File: config.mk
export PLATFORM = asap7
export DESIGN_NAME = mul_pipe_unit
export DESIGN_NICKNAME = d
export VERILOG_FILES = /design/src/rtl/mul_pipe_unit.sv
export SDC_FILE = /design/constraint.sdc
export NUM_CORES = 2
export LEC_CHECK = 0
export BUFFER_PORTS_ARGS = -buffer_cell BUFx3_ASAP7_75t_R
export CAP_MARGIN = 10
export CORE_ASPECT_RATIO = 0.5
export CORE_MARGIN = 1
export CORE_UTILIZATION = 40
export CORNER = TC
export CTS_CLUSTER_DIAMETER = 5
export DETAILED_ROUTE_END_ITERATION = 6
export GPL_ROUTABILITY_DRIVEN = 0
export PLACE_DENSITY = 0.65
export REMOVE_ABC_BUFFERS = 1
export SLEW_MARGIN = 20
export SYNTH_ARGS = -nofsm -noshare
export SYNTH_HDL_FRONTEND = slang
export SYNTH_SLANG_ARGS = --single-unit
File: constraint.sdc
# times in ps, capacitances in fF
create_clock -name i_clk -period 2490 [get_ports i_clk]
set_clock_uncertainty 20 [all_clocks]
set_input_delay 0 -clock i_clk [delete_from_list [all_inputs] [get_ports i_clk]]
set_output_delay 0 -clock i_clk [all_outputs]
set_load 0.5 [all_outputs]
File: src/rtl/mul_pipe_unit.sv
// Three-stage RV32M multiply unit: operand magnitudes, unsigned array product, sign fix and half select.
// Optional completed-operation counter o_mul_count is built when MUL_PERF_CNT_EN is defined.
module mul_pipe_unit #(
    parameter int TAG_W = 6
) (
    input  logic             i_clk,
    input  logic             i_rst_n,
    input  logic             i_flush,
    input  logic             i_valid,
    output logic             o_ready,
    input  logic [1:0]       i_op,
    input  logic [31:0]      i_rs1,
    input  logic [31:0]      i_rs2,
    input  logic [TAG_W-1:0] i_tag,
    output logic             o_valid,
    input  logic             i_ready,
    output logic [31:0]      o_result,
    output logic [TAG_W-1:0] o_tag
`ifdef MUL_PERF_CNT_EN
    ,
    output logic [31:0]      o_mul_count
`endif
);

    localparam logic [1:0] OP_MUL    = 2'b00;
    localparam logic [1:0] OP_MULH   = 2'b01;
    localparam logic [1:0] OP_MULHSU = 2'b10;

    // Two's-complement negation wraps 0x80000000 onto itself, which is exactly its magnitude.
    function automatic logic [31:0] magnitude(input logic signed [31:0] v, input logic is_signed);
        logic signed [31:0] n;
        n = -v;
        return (is_signed && v[31]) ? n : v;
    endfunction

    function automatic logic [63:0] apply_sign(input logic [63:0] p, input logic neg);
        logic signed [63:0] s;
        s = neg ? -$signed(p) : $signed(p);
        return s;
    endfunction

    function automatic logic [31:0] select_half(input logic [63:0] p, input logic [1:0] op);
        return (op == OP_MUL) ? p[31:0] : p[63:32];
    endfunction

    logic             adv;
    logic             accept;
    logic             a_signed;
    logic             b_signed;
    logic             neg_in;

    logic             vld_p1, vld_p2, vld_p3;
    logic [31:0]      mag_a_p1, mag_b_p1;
    logic             neg_p1, neg_p2;
    logic [1:0]       op_p1, op_p2;
    logic [TAG_W-1:0] tag_p1, tag_p2;
    logic [63:0]      prod_p2;
    logic [63:0]      array_prod;

    // A full output register that is not being taken stalls the whole pipe.
    assign adv      = ~vld_p3 | i_ready;
    assign o_ready  = adv & ~i_flush;
    assign accept   = i_valid & o_ready;
    assign o_valid  = vld_p3;

    assign a_signed = (i_op == OP_MULH) | (i_op == OP_MULHSU);
    assign b_signed = (i_op == OP_MULH);
    assign neg_in   = (a_signed & i_rs1[31]) ^ (b_signed & i_rs2[31]);

    assign array_prod = {32'b0, mag_a_p1} * {32'b0, mag_b_p1};

    always_ff @(posedge i_clk or negedge i_rst_n) begin
        if (!i_rst_n) begin
            vld_p1 <= 1'b0;
            vld_p2 <= 1'b0;
            vld_p3 <= 1'b0;
        end else if (i_flush) begin
            vld_p1 <= 1'b0;
            vld_p2 <= 1'b0;
            vld_p3 <= 1'b0;
        end else if (adv) begin
            vld_p1 <= accept;
            vld_p2 <= vld_p1;
            vld_p3 <= vld_p2;
        end
    end

    always_ff @(posedge i_clk) begin
        if (adv) begin
            // Stage 1: operand magnitudes and result sign
            mag_a_p1 <= magnitude(i_rs1, a_signed);
            mag_b_p1 <= magnitude(i_rs2, b_signed);
            neg_p1   <= neg_in;
            op_p1    <= i_op;
            tag_p1   <= i_tag;
            // Stage 2: unsigned 64-bit array product
            prod_p2  <= array_prod;
            neg_p2   <= neg_p1;
            op_p2    <= op_p1;
            tag_p2   <= tag_p1;
        end
    end

    // Stage 3: sign correction and high/low selection into the output register
    always_ff @(posedge i_clk or negedge i_rst_n) begin
        if (!i_rst_n) begin
            o_result <= 32'd0;
            o_tag    <= '0;
        end else if (adv && vld_p2) begin
            o_result <= select_half(apply_sign(prod_p2, neg_p2), op_p2);
            o_tag    <= tag_p2;
        end
    end

`ifdef MUL_PERF_CNT_EN
    always_ff @(posedge i_clk or negedge i_rst_n) begin
        if (!i_rst_n) begin
            o_mul_count <= 32'd0;
        end else if (vld_p3 && i_ready && !i_flush) begin
            o_mul_count <= o_mul_count + 32'd1;
        end
    end
`endif

endmodule

==> flow_metrics.tcl <==
set metrics [dict create \
    worst-slew-pin-transition_ps 253 \
    synthDistinctLibCells 38 \
    timing.final.hold_violations 0 \
    rsz0062_at_grt "false" \
    avgViaCountPerCell 6.79 \
    post-synth-top-count-cell "INVx1_ASAP7_75t_R" \
    post_synth_main_area_contributors "FAx1_ASAP7_75t_R 29%, NOR2x1_ASAP7_75t_R 16%, INVx1_ASAP7_75t_R 12%" \
    synth.top_cell.area_share_pct 28.8 \
    synth_area_leader_cell "FAx1_ASAP7_75t_R" \
    placeable_core_region_sq_um 1550 \
    synth_async_sr_flop_share_pct 21.9 \
    drt_pre_antenna_iters 4 \
    detailroute.via_count 43551 \
    cts_tree "done" \
    final_period_minus_worst_setup_slack_ps 1190 \
    clk_path_buf_depth 2 \
    synth.avg_cell_area_sq_um 0.107 \
    worst-setup-path-type "reg -> reg" \
    timing.final.max_slew_violations 0 \
    post_route_cells_drive_above_1_share_pct 25.5 \
    cts.sink_count 187 \
    crit_fanout 28 \
    crit_path_frequent_cell "INVx1_ASAP7_75t_R" \
    placement.io_buffers 116 \
    grt_first_pass_wirelength_microns 22800 \
    timing.critical_path.slowest_cell_delay_ps 110 \
    crit_arrival_ps 1227 \
    floorplan.die.height_microns 29.9 \
    worstPathRequired_ps 2527 \
    flow.area_growth_from_synthesis_pct 6.16 \
    final_net_count 7049 \
    synth_sequential_area_ratio_pct 9.31 \
    dr.first_iter.drc_count 1097 \
    crit_buf_inv 12 \
    timing.final.setup_violations 0 \
    max_cap_violations 0 \
    cp-start-kind "flop" \
    antenna_violating_nets_post_route 0 \
    grt-ovfl-total 0 \
    post_synthesis_instance_area_sq_um 624 \
    cts_post_setup_buffers_inserted 0 \
    final_core_util_pct 42.7 \
    synth-seq-cells 187 \
    drt_drc_violations_left 0 \
    fin_tns_setup_ps 0 \
    number_of_cts_inserted_buffers 17 \
    htreeDepth 4 \
    starting_density_of_the_core_pct 40.2 \
    slew_headroom_pct 21.0 \
    cp_top_family "adder cells" \
    synth_top_flop_cell "DFFHQNx1_ASAP7_75t_R" \
    run_status "finished, final reports clean" \
    hold_path.class "in -> reg" \
    timing.critical_path.slowest_stage_cell "FAx1_ASAP7_75t_R" \
    ys_warn_count 1 \
    floorplan.die.width_microns 57.9 \
    cts_root_buffer "BUFx16f_ASAP7_75t_R" \
    clock_latency_ps 79 \
    period_share_pct 47.8 \
    setup_slack_ps 1300 \
    post_drt_wl_per_cell_microns 2.24 \
    post_synth_most_frequent_cells "1650 x INVx1_ASAP7_75t_R, 1158 x NOR2x1_ASAP7_75t_R, 880 x FAx1_ASAP7_75t_R" \
    die_area_sq_um 1730 \
    antennaDiodeCount 0 \
    routed_wl_microns 14400 \
    largest_net_degree_at_the_start_of_global_routing 70 \
    num_io_pins 117 \
    end_kind "flop" \
    track_usage_pct 10.3 \
    grt_pass1_vias 42254 \
    netlist_instances 5859 \
    dp_worst_setup_slack_ps 1316 \
    dp_hpwl_microns 11600 \
    path_clk_slew_ps 17 \
    max_freq_mhz 840 \
    core.rowCount 103 \
]
routing by layer:
metal / vias up / wire [microns] / track usage (%)
M1: 15258 / - / -
M2: 25152 / 4870 / 23.8
M3: 2925 / 7160 / 21.2
M4: 216 / 2100 / 3.89
M5: 0 / 255 / 1.41
M6: 0 / 0 / 0
M7: - / 0 / 0
metrics by stage:
step	hold WS (ps)	instance area, sq um	cells
detailed placement	-4.54	626	6043
global route	4.08	663	6416
floorplan	-41.2	602	5565
CTS	0.213	662	6414
finish	6.07	663	6416
global placement	-4.50	626	6043
logic make-up (layout without fill, tap and decap cells):
kind of cell             count (synthesis)  in the layout  share of synthesized area (%)
buffers and inverters                 1984           2190                           15.5
adder cells (fa/ha/maj)                968            968                           30.6
other                                    1             41                        0.00701
flip-flops                             187            187                           9.31
AND/OR/NAND/NOR                       1770           1770                           25.0
AO/OA/AOI/OAI                          525            525                           8.65
XOR/XNOR                               424            424                           10.9
worst reg2reg max path: cells and delay by family, from the launching register on:
kind / cells / stage delay [ps]
AND/OR/NAND/NOR: 2 / 91
XOR/XNOR: 2 / 93
AO/OA/AOI/OAI: 7 / 165
adder cells (fa/ha/maj): 8 / 443
buffers and inverters: 12 / 251
flip-flops: 1 / 106
path summary, 6_finish.rpt:
path / start / endpoint / slack [ps] / cells past startpoint
min in group asynchronous: i_rst_n / vld_p2 / 25 / 7
setup / recovery: mag_a_p1[31] / prod_p2[58] / 1300 / 31
hold reg to reg: op_p1[1] / op_p2[1] / 27 / 1
hold / removal: i_rs1[25] / mag_a_p1[25] / 6 / 6
max in group asynchronous: i_rst_n / o_tag[5] / 2335 / 8
setup reg to reg: mag_a_p1[31] / prod_p2[58] / 1300 / 31
layout make-up:
type                       instances  area (sq um)
timing repair buffer             508          40.0
clock inverter                    15          3.75
clock buffer                      17          7.32
tie                               41          1.79
inverter                        1650          72.2
tap                              311          9.07
multi-input combinational       3687           469
fill                            8016           890
sequential                       187          59.0
sequential cells by signal, indices dropped and copies added (netlist names):
register	count
neg_p2	1
neg_p1	1
op_p1	2
mag_b_p1	32
tag_p1	6
o_valid	1
tag_p2	6
o_tag	6
prod_p2	64
vld_p1	1
vld_p2	1
mag_a_p1	32
o_result	32
op_p2	2
repair_timing:
item	CTS	global route
gates resized for setup	0	0
hold endpoints to repair	128	0
hold buffers	339	0
layout by cell type, fill, tap and decap left out, types with 3 or more instances in the layout:
| cell | count |
|---|---|
| AND2x2_ASAP7_75t_R | 132 |
| DFFASRHQNx1_ASAP7_75t_R | 41 |
| INVx1_ASAP7_75t_R | 1650 |
| BUFx2_ASAP7_75t_R | 339 |
| CKINVDCx10_ASAP7_75t_R | 4 |
| NAND3x1_ASAP7_75t_R | 3 |
| OR3x1_ASAP7_75t_R | 95 |
| TIEHIx1_ASAP7_75t_R | 41 |
| OAI22x1_ASAP7_75t_R | 6 |
| OA211x2_ASAP7_75t_R | 28 |
| MAJx2_ASAP7_75t_R | 88 |
| AND3x1_ASAP7_75t_R | 73 |
| AOI21x1_ASAP7_75t_R | 47 |
| FAx1_ASAP7_75t_R | 880 |
| NOR2x1_ASAP7_75t_R | 1158 |
| XOR2x2_ASAP7_75t_R | 171 |
| OR5x1_ASAP7_75t_R | 7 |
| AOI211x1_ASAP7_75t_R | 5 |
| BUFx24_ASAP7_75t_R | 16 |
| DFFHQNx2_ASAP7_75t_R | 64 |
| AO31x2_ASAP7_75t_R | 3 |
| AO221x1_ASAP7_75t_R | 10 |
| AND4x1_ASAP7_75t_R | 13 |
| DFFHQNx1_ASAP7_75t_R | 82 |
| OA21x2_ASAP7_75t_R | 128 |
| XNOR2x2_ASAP7_75t_R | 253 |
| NAND2x1_ASAP7_75t_R | 117 |
| OR4x1_ASAP7_75t_R | 20 |
| NOR3x1_ASAP7_75t_R | 5 |
| OAI21x1_ASAP7_75t_R | 35 |
| OA31x2_ASAP7_75t_R | 3 |
| OR2x2_ASAP7_75t_R | 141 |
| CKINVDCx8_ASAP7_75t_R | 3 |
| AND5x1_ASAP7_75t_R | 6 |
| BUFx3_ASAP7_75t_R | 166 |
| AO32x1_ASAP7_75t_R | 4 |
| AO21x1_ASAP7_75t_R | 248 |
Power is left out: the tool's default activity adds up to more than one toggle a clock period on the data nets, which glitch-free logic cannot reach.
